[config.mk]
export PLATFORM = ihp-sg13g2
export DESIGN_NAME = sysid_info_regs
export DESIGN_NICKNAME = d
export VERILOG_FILES = /design/src/rtl/sysid_pkg.sv /design/src/rtl/sysid_uptime_counter.sv /design/src/rtl/sysid_info_regs.sv
export SDC_FILE = /design/constraint.sdc
export NUM_CORES = 1
export LEC_CHECK = 0
export ABC_AREA = 1
export BUFFER_PORTS_ARGS = -buffer_cell sg13g2_buf_2
export CORE_MARGIN = 22
export CORE_UTILIZATION = 28
export DETAILED_ROUTE_END_ITERATION = 12
export GPL_TIMING_DRIVEN = 0
export SLEW_MARGIN = 20
export SYNTH_ARGS = -nofsm -noshare
export SYNTH_HDL_FRONTEND = slang
export SYNTH_SLANG_ARGS = --single-unit
[constraint.sdc]
create_clock -name clock -period 2.4 [get_ports clock]
set_input_delay 0.48 -clock clock [delete_from_list [all_inputs] [get_ports clock]]
set_output_delay 0.48 -clock clock [all_outputs]
set_load 0.01 [all_outputs]
[src/rtl/sysid_pkg.sv]
// Shared constants for the system-identification register block.
// Latency: n/a (package only).
// Backpressure: n/a (package only).
package sysid_pkg;

    localparam int DATA_W         = 32;
    localparam int ADDR_W         = 4;
    localparam int BE_W           = DATA_W / 8;
    localparam int MAX_USER_WORDS = 8;

    // Word addresses on the control bus
    localparam logic [ADDR_W-1:0] ADDR_ID        = 4'd0;
    localparam logic [ADDR_W-1:0] ADDR_TS        = 4'd1;
    localparam logic [ADDR_W-1:0] ADDR_CAPS      = 4'd2;
    localparam logic [ADDR_W-1:0] ADDR_SCRATCH   = 4'd3;
    localparam logic [ADDR_W-1:0] ADDR_UPSEC     = 4'd4;
    localparam logic [ADDR_W-1:0] ADDR_UPSNAP    = 4'd5;
    localparam logic [ADDR_W-1:0] ADDR_USER_BASE = 4'd8;

    localparam logic [7:0] CAPS_VERSION = 8'h02;

    // Merge write data into a register one byte lane at a time.
    function automatic logic [DATA_W-1:0] apply_byteenable(
        input logic [DATA_W-1:0] cur,
        input logic [DATA_W-1:0] wdata,
        input logic [BE_W-1:0]   be
    );
        logic [DATA_W-1:0] res;
        res = cur;
        for (int b = 0; b < BE_W; b++) begin
            if (be[b]) begin
                res[8*b +: 8] = wdata[8*b +: 8];
            end
        end
        return res;
    endfunction

endpackage

[src/rtl/sysid_uptime_counter.sv]
// Uptime seconds counter with a sub-second prescaler and a snapshot of the prescaler.
// Latency: clear and snapshot take effect on the clock edge that samples them.
// Backpressure: none; counts every clock, clear beats the terminal-count increment.
//
// Ports:
//   clock, reset   : system clock, synchronous active-high reset
//   clear          : zero prescaler, seconds and snapshot at the next edge
//   snap_req       : capture the current prescaler value into tick_snap
//   seconds        : seconds elapsed (wraps at 2^32 with no flag)
//   tick_snap      : prescaler value captured by the last snap_req
module sysid_uptime_counter
    import sysid_pkg::*;
#(
    parameter int PRESCALE = 50000000
) (
    input  logic              clock,
    input  logic              reset,
    input  logic              clear,
    input  logic              snap_req,
    output logic [DATA_W-1:0] seconds,
    output logic [DATA_W-1:0] tick_snap
);

    localparam int              PS_W    = $clog2(PRESCALE);
    localparam logic [PS_W-1:0] PS_TERM = PS_W'(PRESCALE - 1);
    localparam logic [PS_W-1:0] PS_ONE  = PS_W'(1);

    logic [PS_W-1:0]   prescaler_q;
    logic [DATA_W-1:0] seconds_q;
    logic [DATA_W-1:0] snap_q;
    logic              terminal;

    assign terminal = (prescaler_q == PS_TERM);

    // seconds_q is only written when it actually changes, so it holds
    // any value it was given until the next increment or clear.
    always_ff @(posedge clock) begin
        if (reset || clear) begin
            prescaler_q <= '0;
            seconds_q   <= '0;
            snap_q      <= '0;
        end else begin
            if (terminal) begin
                prescaler_q <= '0;
                seconds_q   <= seconds_q + 32'd1;
            end else begin
                prescaler_q <= prescaler_q + PS_ONE;
            end
            // Capture the pre-edge prescaler, the same cycle the bus
            // samples seconds, so the pair is coherent.
            if (snap_req) begin
                snap_q <= DATA_W'(prescaler_q);
            end
        end
    end

    assign seconds   = seconds_q;
    assign tick_snap = snap_q;

endmodule

[src/rtl/sysid_info_regs.sv]
// System ID / build info / scratch / uptime register slave on Avalon-MM.
// Latency: fixed READ_LATENCY clocks from read acceptance to readdatavalid.
// Backpressure: none (no waitrequest); a read coinciding with a write is dropped.
//
// Ports:
//   clock, reset     : system clock, synchronous active-high reset
//   address          : 4-bit word address
//   read, write      : transfer requests, accepted every cycle they are presented
//   writedata        : 32-bit write data
//   byteenable       : write byte lanes (SCRATCH only)
//   readdata         : read data, holds last value while readdatavalid is low
//   readdatavalid    : readdata carries the response to an accepted read
module sysid_info_regs
    import sysid_pkg::*;
#(
    parameter logic [DATA_W-1:0] SYSTEM_ID       = 32'hDE2115A0,
    parameter logic [DATA_W-1:0] TIMESTAMP       = 32'd1354258592,
    parameter int                NUM_USER_WORDS  = 4,
    parameter logic [(NUM_USER_WORDS > 0 ? DATA_W*NUM_USER_WORDS : DATA_W)-1:0]
                                 USER_WORDS      = '0,
    parameter int                READ_LATENCY    = 1,
    parameter int                UPTIME_PRESCALE = 50000000
) (
    input  logic              clock,
    input  logic              reset,
    input  logic [ADDR_W-1:0] address,
    input  logic              read,
    input  logic              write,
    input  logic [DATA_W-1:0] writedata,
    input  logic [BE_W-1:0]   byteenable,
    output logic [DATA_W-1:0] readdata,
    output logic              readdatavalid
);

    // ------------------------------------------------------------------
    // Parameter legality
    // ------------------------------------------------------------------
    if (NUM_USER_WORDS < 0 || NUM_USER_WORDS > MAX_USER_WORDS) begin : g_err_user
        $error("sysid_info_regs: NUM_USER_WORDS must be in 0..8");
    end
    if (READ_LATENCY < 1 || READ_LATENCY > 3) begin : g_err_lat
        $error("sysid_info_regs: READ_LATENCY must be in 1..3");
    end
    if (UPTIME_PRESCALE < 2) begin : g_err_ps
        $error("sysid_info_regs: UPTIME_PRESCALE must be at least 2");
    end

    localparam logic [DATA_W-1:0] CAPS_WORD =
        {CAPS_VERSION, 8'h00, 8'(NUM_USER_WORDS), 8'(READ_LATENCY)};

    // ------------------------------------------------------------------
    // Transfer qualification
    // ------------------------------------------------------------------
    logic rd_acc;
    logic wr_scratch;
    logic wr_upsec;

    assign rd_acc     = read && !write;
    assign wr_scratch = write && (address == ADDR_SCRATCH);
    assign wr_upsec   = write && (address == ADDR_UPSEC);

    // ------------------------------------------------------------------
    // User words: unpack into a full 8-entry table, unused entries read 0
    // ------------------------------------------------------------------
    logic [DATA_W-1:0] user_word [MAX_USER_WORDS];

    for (genvar k = 0; k < MAX_USER_WORDS; k++) begin : g_user
        if (k < NUM_USER_WORDS) begin : g_used
            assign user_word[k] = USER_WORDS[DATA_W*k +: DATA_W];
        end else begin : g_unused
            assign user_word[k] = '0;
        end
    end

    // ------------------------------------------------------------------
    // SCRATCH
    // ------------------------------------------------------------------
    logic [DATA_W-1:0] scratch_q;

    always_ff @(posedge clock) begin
        if (reset) begin
            scratch_q <= '0;
        end else if (wr_scratch) begin
            scratch_q <= apply_byteenable(scratch_q, writedata, byteenable);
        end
    end

    // ------------------------------------------------------------------
    // Uptime
    // ------------------------------------------------------------------
    logic [DATA_W-1:0] up_seconds;
    logic [DATA_W-1:0] up_tick_snap;

    sysid_uptime_counter #(
        .PRESCALE (UPTIME_PRESCALE)
    ) u_uptime (
        .clock     (clock),
        .reset     (reset),
        .clear     (wr_upsec),
        .snap_req  (rd_acc && (address == ADDR_UPSEC)),
        .seconds   (up_seconds),
        .tick_snap (up_tick_snap)
    );

    // ------------------------------------------------------------------
    // Read mux, evaluated at acceptance
    // ------------------------------------------------------------------
    logic [DATA_W-1:0] rd_mux;

    always_comb begin
        rd_mux = '0;
        case (address)
            ADDR_ID:      rd_mux = SYSTEM_ID;
            ADDR_TS:      rd_mux = TIMESTAMP;
            ADDR_CAPS:    rd_mux = CAPS_WORD;
            ADDR_SCRATCH: rd_mux = scratch_q;
            ADDR_UPSEC:   rd_mux = up_seconds;
            ADDR_UPSNAP:  rd_mux = up_tick_snap;
            default: begin
                // The user region starts at 8, so bit 3 selects it and the
                // low three bits index the table directly.
                if (address[3]) begin
                    rd_mux = user_word[address[2:0]];
                end
            end
        endcase
    end

    // ------------------------------------------------------------------
    // Read pipeline: each stage only loads data alongside a valid, so the
    // last stage naturally holds the previous response while idle.
    // ------------------------------------------------------------------
    logic [READ_LATENCY-1:0] vld_q;
    logic [DATA_W-1:0]       dat_q [READ_LATENCY];

    always_ff @(posedge clock) begin
        if (reset) begin
            vld_q <= '0;
            for (int i = 0; i < READ_LATENCY; i++) begin
                dat_q[i] <= '0;
            end
        end else begin
            vld_q[0] <= rd_acc;
            if (rd_acc) begin
                dat_q[0] <= rd_mux;
            end
            for (int i = 1; i < READ_LATENCY; i++) begin
                vld_q[i] <= vld_q[i-1];
                if (vld_q[i-1]) begin
                    dat_q[i] <= dat_q[i-1];
                end
            end
        end
    end

    assign readdata      = dat_q[READ_LATENCY-1];
    assign readdatavalid = vld_q[READ_LATENCY-1];

endmodule

* Word level (Yosys, flattened, before mapping)
Memory sizes are Yosys's and may differ from the RTL's. Cells that the tools add are included.
Storage, ports and cells: register bits 117, memory bits (writable) 32, ROM bits 256, input bits 44, output and inout port bits 33, logic and storage cells 44, memories 2
Memories:
- (name not given) | words 8, width 32, read ports 1, clocked after Yosys merged registers in 0, wr ports 0, line sysid_info_regs.sv:123 | rd_mux = user_word[address[2:0]];
- dat_q | words 1, width 32, read ports 1, clocked after Yosys merged registers in 0, wr ports 1, line sysid_info_regs.sv:134 | logic [DATA_W-1:0] dat_q [READ_LATENCY];
Operators by class: add/subtract/negate cells 2, magnitude comparators 1, equality and inequality tests 6, multiplexer cells 11, bitwise gates (word level) 1, reduce and logical (&&, ||, !) cells 13
Operators with widths (number):
- case mux 32 bit (6 select lines) | 1
- two-way mux 32 bit | 4
- adder 32 x 1 -> 32 bit (second input constant) | 1
- OR reduction 32 bit | 1
- adder 26 x 1 -> 26 bit (second input constant) | 1
- equality test 26 bit (second input constant) | 1
- equality test 4 x 2 -> 1 bit (second input constant) | 2
- equality test 4 x 3 -> 1 bit (second input constant) | 2
- AND reduction 2 bit | 4
- two-way mux 1 bit | 6
- equality test 4 x 1 -> 1 bit (second input constant) | 1
- >= comparator 4 bit (second input constant) | 1
- logical AND 1 bit | 4
- zero test 4 bit | 1
- inverter 3 -> 4 bit | 1
- OR reduction 2 bit | 1
- zero test 1 bit | 1
- logical OR 1 bit | 1

* Depth between registers and ports, before layout
Gate-level depths: netlist of the first run.
depth in word-level cells 7, depth in mapped cells 18

* By module
A second synthesis of the first run with hierarchy kept.
Second synthesis, totals: cells, all modules 952, area total of the unflattened synthesis 13881.8 um2
Modules (own cells, without submodules):
- sysid_uptime_counter | instances 1, cells each 463, area each 7263.0 um2, seq. area each 4115.1 um2
- sysid_info_regs | instances 1, cells each 489, area each 6618.7 um2, seq. area each 3184.3 um2

* Worst setup path before layout of the first run
OpenSTA, ideal clock, no wires.
kind register to register, start point register u_uptime.prescaler_q[0], end point register u_uptime.seconds_q[17] (netlist: u_uptime.seconds[17]), data arrival time 1.624 ns, data required time 2.275 ns, slack 0.651 ns, cell stages (with the launch flop) 18, cell sequence dfrbpq_1 nand2_2 nor2b_2 nand2_2 nor2b_2 nand2_2 nor2b_2 inv_2 nor2_2 and2_2 nand3_1 nor3_2 nand3_1 nor2_2 nand3_1 nor3_2 and2_1 nor3_2
RTL lines:
- from (decl) | line sysid_uptime_counter.sv:28 | logic [PS_W-1:0] prescaler_q;
- from (signal assigned) | line sysid_uptime_counter.sv:47 | prescaler_q <= prescaler_q + PS_ONE;
- to (signal assigned) | line sysid_uptime_counter.sv:45 | seconds_q <= seconds_q + 32'd1;
- to (decl) | line sysid_uptime_counter.sv:29 | logic [DATA_W-1:0] seconds_q;

==> summary.md, run 1 <==
| Metric | Value |
|---|---|
| Status | `finished, violations left` |
| Failing checks | `max-fanout violations` |
| Slowest cell on crit path | `dfrbpq_1` |
| Nets | `1,165` |
| Crit path max fanout | `4` |
| Post-synthesis sequential area ratio | `56.6%` |
| DR DRC count | `0` |
| Cells along the critical path | `nand2_2, nor2b_2, nand2_2, nor2b_2, nand2_2, nor2b_2, inv_2, nor2_2, and2_2, nand3_1, nor3_2, nand3_1, nor2_2, nand3_1, nor3_2, and2_1, nor3_2` |
| Vias per inst | `5.49` |
| Initial antenna violation count | `0` |
| All-layer global routing usage | `under 10%` |
| Initial drt markers | `290` |
| Post-synth top area cell | `dfrbpq_1` |
| Largest net degree at the start of global routing | `17` |
| CTS tree | `done` |
| Iteration count of the initial detailed-routing pass | `4` |
| # IOs | `a little under 80` |
| Setup Buffers After CTS | `0` |
| Power Density | `around 400 nW/µm²` |
| Critical path type | `reg -> reg` |
| Metal4 WL | `~1100 µm` |
| CTS Root Cell | `buf_8` |
| Crit path max-delay family | `simple AND/OR/NAND/NOR gates` |
| Worst r2r src | `u_uptime.prescaler_q[0]` |
| Fraction of layout cells with a size suffix above 1 | `13.6%` |
| Top cells by count, synth | `dfrbpq_1 (149), inv_1 (113), nand2_1 (94)` |
| Share of the synthesized area in the top cell type | `56.6%` |
| Synth Cell Area | `between 10,000 and 15,000 µm²` |
| Metal3 wire len | `12,100 µm` |
| Setup TNS | `0 ps` |
| Post-detail-place hpwl | `around 23,000 µm` |
| Antenna-violating nets left | `0` |
| Initial core utilization | `28.4%` |
| Critical Path Source | `u_uptime.prescaler_q[0]` |
| Critical Path RT | `2640 ps` |
| CP Launch Type | `flip-flop` |
| Leakage dissipation | `1880 nW` |
| Number of global-route vias before repair | `6,275` |
| Worst slew pin tran | `561 ps` |
| Clock Sink Count | `149` |
| Die height | `259 µm` |
| Critical path buffers and inverters | `1` |
| Final wirelength | `28,300 µm` |
| RSZ-0062 raised after global routing | `false` |
| Clk slew on worst S/H paths | `20 ps` |
| HP Class | `reg -> reg` |
| # rows | `56` |
| Metal2 WL | `15,100 µm` |
| Synth cell types | `29` |
| Worst Path Arrival | `2390 ps` |
| Count leader, synth | `dfrbpq_1` |
| Primary FF master, synth | `dfrbpq_1` |
| Skew final | `8.08 ps` |
| Port Buf Inserts | `76` |
| Synthesis-to-layout area growth | `27.8%` |
| Max Freq | `465 MHz` |
| First-pass GRT wire length | `between 40,000 and 50,000 µm` |
| Final period utilization | `89.6%` |
| Final hold vios | `0` |
| Via count | `just over 6,000` |
| Die Span X | `around 260 µm` |
| CP Capture Type | `flip-flop` |
| Clock Latency Late Sink | `370 ps` |
| Final Critical Period | `2150 ps` |
| Ys Warns | `1` |
| Grt total ovfl | `0` |
| Hold path start | `dat_q[0][30]` |
| Routability cong. | `between 0.4 and 0.5` |
| Normalized max-slew margin | `77.6%` |
| Total power | `approximately 0.0064 W` |
| Worst vdd ir | `between 3 and 4 mV` |
| Max-fanout violation count | `1` |
| Synth Area per Inst | `15.9 µm²` |
| CORE AREA | `around 45,000 µm²` |
| Slew Limit Fails | `0` |
| CTS H-tree lvls | `5` |
| Critical Path Max Stage Delay | `220 ps` |
| Maximum clock path buffer count | `3` |
| CTS buffer count | `49` |
| Die outline area | `66,800 µm²` |
| Setup violations, final | `0` |
| Avg WL per Cell | `25.1 µm` |
| Cells after Synth | `812` |
| # Max-Cap Violations | `0` |
| Synthesis-stage register bit count | `149` |
| Antenna Cells | `0` |
| Tap Count | `0` |
| Synth top area cells | `dfrbpq_1 (57%), o21ai_1 (6.5%), a21oi_1 (5.7%)` |
## final cells by class
type	instances	area (µm²)
Fill cell	2873	28800
Sequential cell	149	7300
Multi-Input combinational cell	510	4690
Clock buffer	49	1500
Tie cell	149	1080
Timing Repair Buffer	110	936
Inverter	114	622
Buffer	38	276
Clock inverter	11	59.9
## worst paths after layout
check,depth (start not counted),end,slack (ps)
setup reg to reg,17,u_uptime.seconds[17],250
hold / removal,2,dat_q[0][30],280
hold reg to reg,2,dat_q[0][30],280
setup / recovery,17,u_uptime.seconds[17],250
## placed cells by master, fill, tap and decap left out, types with 11 or more instances in the layout
cell type,count
buf_8,33
inv_1,124
buf_2,76
nor3_1,56
nand4_1,13
and3_1,11
tiehi,149
o21ai_1,92
nor2b_1,16
nor2_1,59
dfrbpq_1,149
buf_16,16
nand2_1,94
a21oi_1,81
nand3_1,15
buf_1,72
a221oi_1,17
## worst register-to-register path: stages, from the launching register on
cell and delay (ps):
dfrbpq_1 220, nand2_2 70, nor2b_2 90, nand2_2 70, nor2b_2 80, nand2_2 70
nor2b_2 100, inv_2 60, nor2_2 60, and2_2 160, nand3_1 110, nor3_2 130
nand3_1 210, nor2_2 150, nand3_1 160, nor3_2 140, and2_1 130, nor3_2 30
## registers in the layout, summed over array words and instances (netlist names)
name,flops
u_uptime.prescaler_q,26
u_uptime.tick_snap,26
u_uptime.seconds,32
dat_q,32
readdatavalid,1
scratch_q,32
## per-layer routing
layer / GRT usage [%] / up-vias / share of wire, %
Metal5: 0 / - / 0.12
Metal4: 0.284 / 6 / 3.9
Metal3: 8.63 / 131 / 43
Metal2: 14.5 / 2733 / 53
Metal1: - / 3330 / -
## cell families after synthesis
family                    count (synthesis)  share of synthesized area (%)
and+or+nand+nor                         302                           20.5
AOI/OAI and AO/OA                       204                           15.4
buffers and inverters                   152                           6.97
DFF                                     149                           56.6
xor gates and xnor gates                  4                          0.451
other                                     1                         0.0563
## timing repair
item                                   in CTS  in global routing
endpoints found under the hold margin       0                  0
gates resized for setup                     0                  1
hold buffers                                0                  0
setup endpoints to repair                   0                  3
## through the flow
step | utilization [%] | setup slack (ps) | cell area [µm²] | hold slack [ps] | cells
3_5_place_dp | 32.9 | 2.92 | 14900 | 280 | 1070
3_3_place_gp | 32.3 | 82.5 | 14600 | 277 | 1036
6_report | 36.3 | 250 | 16500 | 284 | 1130
5_1_grt | 36.3 | 29.2 | 16500 | 289 | 1130
4_1_cts | 36.3 | 141 | 16500 | 283 | 1130
2_1_floorplan | - | 651 | 14000 | 266 | 960
## report_power, final
group | internal [W] | switching [W]
sequential | 0.00339 | 0.00000766
clock | 0.00199 | 0.000874
combinational | 0.0000461 | 0.000114
(Power assumes the default switching activity.)
==> inputs of run 2 (changes only) <==
--- a/config.mk
+++ b/config.mk
@@ -11,6 +11,7 @@
 export CORE_UTILIZATION = 28
 export DETAILED_ROUTE_END_ITERATION = 12
 export GPL_TIMING_DRIVEN = 0
+export RECOVER_POWER = 50
 export SLEW_MARGIN = 20
 export SYNTH_ARGS = -nofsm -noshare
 export SYNTH_HDL_FRONTEND = slang
==> summary.md, run 2 (synthesized netlist as in run 1, its figures left out) <==
| Metric | Value |
|---|---|
| Slew Limit Fails | `0 (unchanged)` |
| Number of global-route vias before repair | `6,275 (unchanged)` |
| Initial core utilization | `28.4% (unchanged)` |
| Crit path max fanout | `4 (unchanged)` |
| Commonest cells after routing, fill and taps aside | `dfrbpq_1 (149), tiehi (149), inv_1 (124) (unchanged)` |
| Via count | `6,227 (was 6,200)` |
| CTS buffer count | `49 (unchanged)` |
| Worst vdd ir | `3.95 mV (about the same)` |
| CTS Root Cell | `buf_8 (unchanged)` |
| Post-detail-place hpwl | `23,000 µm (unchanged)` |
| Worst Path Arrival | `2400 ps (was 2390 ps)` |
| Port Buf Inserts | `76 (unchanged)` |
| Max Freq | `463 MHz (was 465 MHz)` |
| Setup Buffers After CTS | `0 (unchanged)` |
| Routability cong. | `0.466 (unchanged)` |
| Avg WL per Cell | `25.0 µm (was 25.1 µm)` |
| Failing checks | `max-fanout violations (unchanged)` |
| Iteration count of the initial detailed-routing pass | `4 (unchanged)` |
| All-layer global routing usage | `5.68% (unchanged)` |
| Total power | `0.00642 W (about the same)` |
| Max-fanout violation count | `1 (unchanged)` |
| CTS tree | `done (unchanged)` |
| Die outline area | `66,800 µm² (unchanged)` |
| Initial drt markers | `290 (unchanged)` |
| Final period utilization | `89.9% (was 89.6%)` |
| CORE AREA | `45,300 µm² (unchanged)` |
| RSZ-0062 raised after global routing | `false (unchanged)` |
| Setup violations, final | `0 (unchanged)` |
| Worst slew pin tran | `544 ps (was 561 ps)` |
| # rows | `56 (unchanged)` |
| Final wirelength | `28,200 µm (was 28,300 µm)` |
| Die height | `259 µm (unchanged)` |
| # IOs | `77 (unchanged)` |
| Grt total ovfl | `0 (unchanged)` |
| Power Density | `391 nW/µm² (was 390 nW/µm²)` |
| Skew final | `7.04 ps (was 8.08 ps)` |
| HP Class | `reg -> reg (unchanged)` |
| Nets | `1,165 (unchanged)` |
| Setup TNS | `0 ps (unchanged)` |
| DR DRC count | `0 (unchanged)` |
| Critical path type | `reg -> reg (unchanged)` |
| Normalized max-slew margin | `78.3% (was 77.6%)` |
| Vias per inst | `5.51 (was 5.49)` |
| Clk slew on worst S/H paths | `20 ps (about the same)` |
| CP Launch Type | `flip-flop (unchanged)` |
| Fraction of layout cells with a size suffix above 1 | `10.4% (was 13.6%)` |
| First-pass GRT wire length | `42,800 µm (unchanged)` |
| Placed Cells | `1,070 (unchanged)` |
| Cells along the critical path | `nand2_2, nor2b_2, nand2_2, nor2b_2, nand2_2, nor2b_2, inv_2, nor2_2, and2_2, nand3_1, nor3_2, nand3_1, nor2_2, nand3_1, nor3_2, and2_1, nor3_2 (unchanged)` |
| Antenna Cells | `0 (unchanged)` |
| Leakage dissipation | `1880 nW (about the same)` |
| Final hold vios | `0 (unchanged)` |
| Critical Path Max Stage Delay | `220 ps (about the same)` |
| Clock Latency Late Sink | `370 ps (about the same)` |
| FILL cells | `2,893 (was 2,873)` |
| Status | `finished, violations left (unchanged)` |
| Maximum clock path buffer count | `3 (unchanged)` |
| Die Span X | `259 µm (unchanged)` |
| Final Critical Period | `2160 ps (was 2150 ps)` |
| Tap Count | `0 (unchanged)` |
| Initial antenna violation count | `0 (unchanged)` |
| Final hold slack | `283 ps (was 284 ps)` |
| # Max-Cap Violations | `0 (unchanged)` |
| Synthesis-to-layout area growth | `27.3% (was 27.8%)` |
| Antenna-violating nets left | `0 (unchanged)` |
| Slowest cell on crit path | `dfrbpq_1 (unchanged)` |
| CTS H-tree lvls | `5 (unchanged)` |
| Largest net degree at the start of global routing | `17 (unchanged)` |
| Fin cells | `1,130 (unchanged)` |
| Clock Sink Count | `149 (unchanged)` |
| CP Capture Type | `flip-flop (unchanged)` |
| Critical Path RT | `2640 ps (about the same)` |
## run 2: changes by cell type in the layout (fill, tap and decap cells not counted)
cell | before | now
buf_1 | 72 | 107
buf_2 | 76 | 41
nor2_1 | 59 | 61
nor2_2 | 7 | 5
## run 2: critical path: cells and delay by family (launching register included)
| family | cells | cell delay, ps |
|---|---|---|
| buffers and inverters | 1 | 60 |
| DFF | 1 | 220 |
| and+or+nand+nor | 16 | 1750 |
## run 2: stage by stage
step                instance area [µm²]  utilization, %  worst slack [ps]
CTS                               16500            36.3               141
detailed placement                14900            32.9              2.92
finish                            16400            36.2               242
global route                      16400            36.2              29.2
global placement                  14600            32.3              82.5
floorplan                         14000               -               651
## run 2: worst paths after layout
kind,slack [ps],depth (start not counted),endpoint,start
min reg2reg,280,2,dat_q[0][30],dat_q[0][30]
min,280,2,dat_q[0][30],dat_q[0][30]
max reg2reg,240,17,u_uptime.seconds[17],u_uptime.prescaler_q[0]
max,240,17,u_uptime.seconds[17],u_uptime.prescaler_q[0]
## run 2: power breakdown
group / switching [W] / total [W] / internal [W]
sequential: 0.00000770 / 0.00340 / 0.00339
clock: 0.000871 / 0.00286 / 0.00199
combinational: 0.000114 / 0.000160 / 0.0000452
total: 0.000993 / 0.00642 / 0.00542
## run 2: layout make-up
cell class / count / area, µm² / area share [%]
Buffer: 38 / 276 / 1.68
Tie cell: 149 / 1080 / 6.59
Multi-Input combinational cell: 510 / 4680 / 28.6
Sequential cell: 149 / 7300 / 44.5
Inverter: 114 / 622 / 3.79
Clock inverter: 11 / 59.9 / 0.365
Timing Repair Buffer: 110 / 873 / 5.32
Clock buffer: 49 / 1500 / 9.17
## run 2: layer usage
metal | vias to the layer above | global-route usage, % | wire, µm
Metal3 | 159 | 8.63 | 12000
Metal5 | - | 0 | 21
Metal1 | 3327 | - | -
Metal4 | 2 | 0.284 | 1220
Metal2 | 2739 | 14.5 | 15000
## run 2: repair_timing
item | 4_1_cts | 5_1_grt
endpoints found under the setup margin | 0 | 3
gates resized for setup | 0 | 1
hold buffers | 0 | 0
==> inputs of run 3 (changes only) <==
--- a/config.mk
+++ b/config.mk
@@ -7,6 +7,7 @@
 export LEC_CHECK = 0
 export ABC_AREA = 1
 export BUFFER_PORTS_ARGS = -buffer_cell sg13g2_buf_2
+export CORE_ASPECT_RATIO = 1.2
 export CORE_MARGIN = 22
 export CORE_UTILIZATION = 28
 export DETAILED_ROUTE_END_ITERATION = 12
==> summary.md, run 3 (synthesized netlist as in run 1, its figures left out) <==
| Metric | Value |
|---|---|
| Status | `finished, violations left (unchanged)` |
| Failing checks | `max-fanout violations (unchanged)` |
| Setup TNS | `0 ps (unchanged)` |
| Post-detail-place hpwl | `23,600 µm (was 23,000 µm)` |
| Worst Path Arrival | `2390 ps (was 2400 ps)` |
| Antenna Cells | `0 (unchanged)` |
| FILL cells | `2,878 (was 2,893)` |
| Maximum clock path buffer count | `3 (unchanged)` |
| Setup violations, final | `0 (unchanged)` |
| # rows | `61 (was 56)` |
| Sequential Area | `7300 µm² (unchanged)` |
| Hold_buf cts | `0 (unchanged)` |
| Fin cells | `1,134 (was 1,130)` |
| # Max-Cap Violations | `0 (unchanged)` |
| Antenna-violating nets left | `0 (unchanged)` |
| Initial core utilization | `28.6% (was 28.4%)` |
| Routability cong. | `0.521 (was 0.466)` |
| Tap Count | `0 (unchanged)` |
| Fraction of layout cells with a size suffix above 1 | `10.5% (was 10.4%)` |
| Leakage dissipation | `1860 nW (was 1880 nW)` |
| Nets | `1,169 (was 1,165)` |
| CTS tree | `done (unchanged)` |
| Power Density | `391 nW/µm² (about the same)` |
| Worst slew pin tran | `538 ps (was 544 ps)` |
| Die Span X | `240 µm (was 259 µm)` |
| Clock Latency Late Sink | `370 ps (about the same)` |
| Critical Path RT | `2620 ps (was 2640 ps)` |
| Placed Cells | `1,070 (unchanged)` |
| Die outline area | `66,900 µm² (was 66,800 µm²)` |
| Commonest cells after routing, fill and taps aside | `dfrbpq_1 (149), tiehi (149), inv_1 (124) (unchanged)` |
| Reg-to-reg setup timing slack | `230 ps (was 240 ps)` |
| Worst r2r src | `u_uptime.prescaler_q[0] (unchanged)` |
| Worst vdd ir | `5.44 mV (was 3.95 mV)` |
| Critical Path Max Stage Delay | `210 ps (was 220 ps)` |
| CTS H-tree lvls | `5 (unchanged)` |
| Final core occ | `36.5% (was 36.2%)` |
| R2r worst-path depth | `18 (was 17)` |
| Number of global-route vias before repair | `6,295 (was 6,275)` |
| Via count | `6,532 (was 6,227)` |
| Metal2 WL | `16,500 µm (was 15,000 µm)` |
| All-layer global routing usage | `5.89% (was 5.68%)` |
| CTS Root Cell | `buf_8 (unchanged)` |
| Avg WL per Cell | `26.1 µm (was 25.0 µm)` |
| Vias per inst | `5.76 (was 5.51)` |
| Critical path type | `reg -> reg (unchanged)` |
| Max-fanout violation count | `1 (unchanged)` |
| CORE AREA | `45,000 µm² (was 45,300 µm²)` |
| First-pass GRT wire length | `44,700 µm (was 42,800 µm)` |
| Metal4 WL | `1540 µm (was 1220 µm)` |
| Largest net degree at the start of global routing | `17 (unchanged)` |
| Max Freq | `462 MHz (was 463 MHz)` |
| Critical Path Source | `u_uptime.prescaler_q[0] (unchanged)` |
| Slew Limit Fails | `0 (unchanged)` |
| Clk slew on worst S/H paths | `20 ps (about the same)` |
| R2R Path End | `u_uptime.seconds[17] (unchanged)` |
| Iteration count of the initial detailed-routing pass | `4 (unchanged)` |
| CP Launch Type | `flip-flop (unchanged)` |
| Final Critical Period | `2170 ps (was 2160 ps)` |
| Worst setup path end | `u_uptime.seconds[17] (unchanged)` |
| CP Capture Type | `flip-flop (unchanged)` |
| # IOs | `77 (unchanged)` |
| Crit path max fanout | `4 (unchanged)` |
| Clock Sink Count | `149 (unchanged)` |
| Final wirelength | `29,600 µm (was 28,200 µm)` |
| CTS buffer count | `49 (unchanged)` |
| Initial drt markers | `392 (was 290)` |
| HP Class | `in -> reg (was reg -> reg)` |
| Die height | `279 µm (was 259 µm)` |
| Skew final | `11.1 ps (was 7.04 ps)` |
| Synthesis-to-layout area growth | `27.6% (was 27.3%)` |
| Port Buf Inserts | `76 (unchanged)` |
| Slowest cell on crit path | `dfrbpq_1 (unchanged)` |
| Initial antenna violation count | `0 (unchanged)` |
| Final hold vios | `0 (unchanged)` |
| Normalized max-slew margin | `78.5% (was 78.3%)` |
| Metal3 wire len | `11,500 µm (was 12,000 µm)` |
| Grt total ovfl | `0 (unchanged)` |
| DR DRC count | `0 (unchanged)` |
| Cells along the critical path | `nand2_2, nor2b_2, nand2_2, nor2b_2, nand2_2, nor2b_2, inv_2, nor2_2, and2_2, nand3_1, nor3_2, nand3_1, buf_4, nor2_2, nand3_1, nor3_2, nor2_1, nor3_2 (was nand2_2, nor2b_2, nand2_2, nor2b_2, nand2_2, nor2b_2, inv_2, nor2_2, and2_2, nand3_1, nor3_2, nand3_1, nor2_2, nand3_1, nor3_2, and2_1, nor3_2)` |
| Multi-input gate area | `4690 µm² (was 4680 µm²)` |
| Final period utilization | `90.3% (was 89.9%)` |
==> run 3: cell count changes in the layout (fill, tap and decap cells not counted) <==
cell    delta
nor2_2     +1
nor2_1     -1
buf_4      +1
buf_1      +3
==> run 3: what timing repair did <==
item	4_1_cts	5_1_grt
endpoints found under the hold margin	0	0
setup buffers	0	4
setup endpoints to repair	0	6
resized for setup	0	1
==> run 3: metrics by stage <==
stage | instance area, µm² | setup WS, ps | power (W) | hold slack (ps)
2_1_floorplan | 14000 | 651 | 0.00350 | 266
3_3_place_gp | 14600 | 98.4 | 0.00356 | 277
3_5_place_dp | 14900 | 0.689 | 0.00358 | 279
4_1_cts | 16500 | 108 | 0.00645 | 242
5_1_grt | 16400 | -17.2 | 0.00659 | 223
6_report | 16400 | 233 | 0.00644 | 263
==> run 3: cell type report <==
cell class                 instances  area share [%]
buffer                            38            1.68
multi-input combinational        510            28.5
timing repair buffer             114            5.53
clock inverter                    11           0.364
sequential                       149            44.4
clock buffer                      49            9.15
inverter                         114            3.79
tie                              149            6.58
==> run 3: worst min path at each step <==
stage | startpoint | endpoint | slack (ps) | depth (start not counted)
after floorplan | scratch_q[24] | scratch_q[24] | 270 | 2
after global placement | dat_q[0][9] | dat_q[0][9] | 280 | 2
after detailed placement | u_uptime.tick_snap[23] | u_uptime.tick_snap[23] | 280 | 2
after CTS | reset | readdatavalid | 240 | 2
after global routing | reset | readdatavalid | 220 | 2
final | reset | readdatavalid | 260 | 2
==> run 3: power breakdown <==
group	switching, W	internal (W)	total, W
Combinational	0.000116	0.0000453	0.000161
Clock	0.000890	0.00199	0.00288
Sequential	0.00000743	0.00339	0.00339
==> run 3: per-layer routing <==
layer | up-vias | share of wire, % | track usage (%)
Metal5 | - | 0.017 | 0
Metal4 | 2 | 5.2 | 0.191
Metal3 | 215 | 39 | 8.07
Metal2 | 2986 | 56 | 16.3
Metal1 | 3329 | - | -
==> run 3: critical path: cells and delay by family, from the launching register on <==
family                 cells  cell delay [ps]
buffers and inverters      2              170
flip-flops                 1              210
AND/OR/NAND/NOR           16             1640
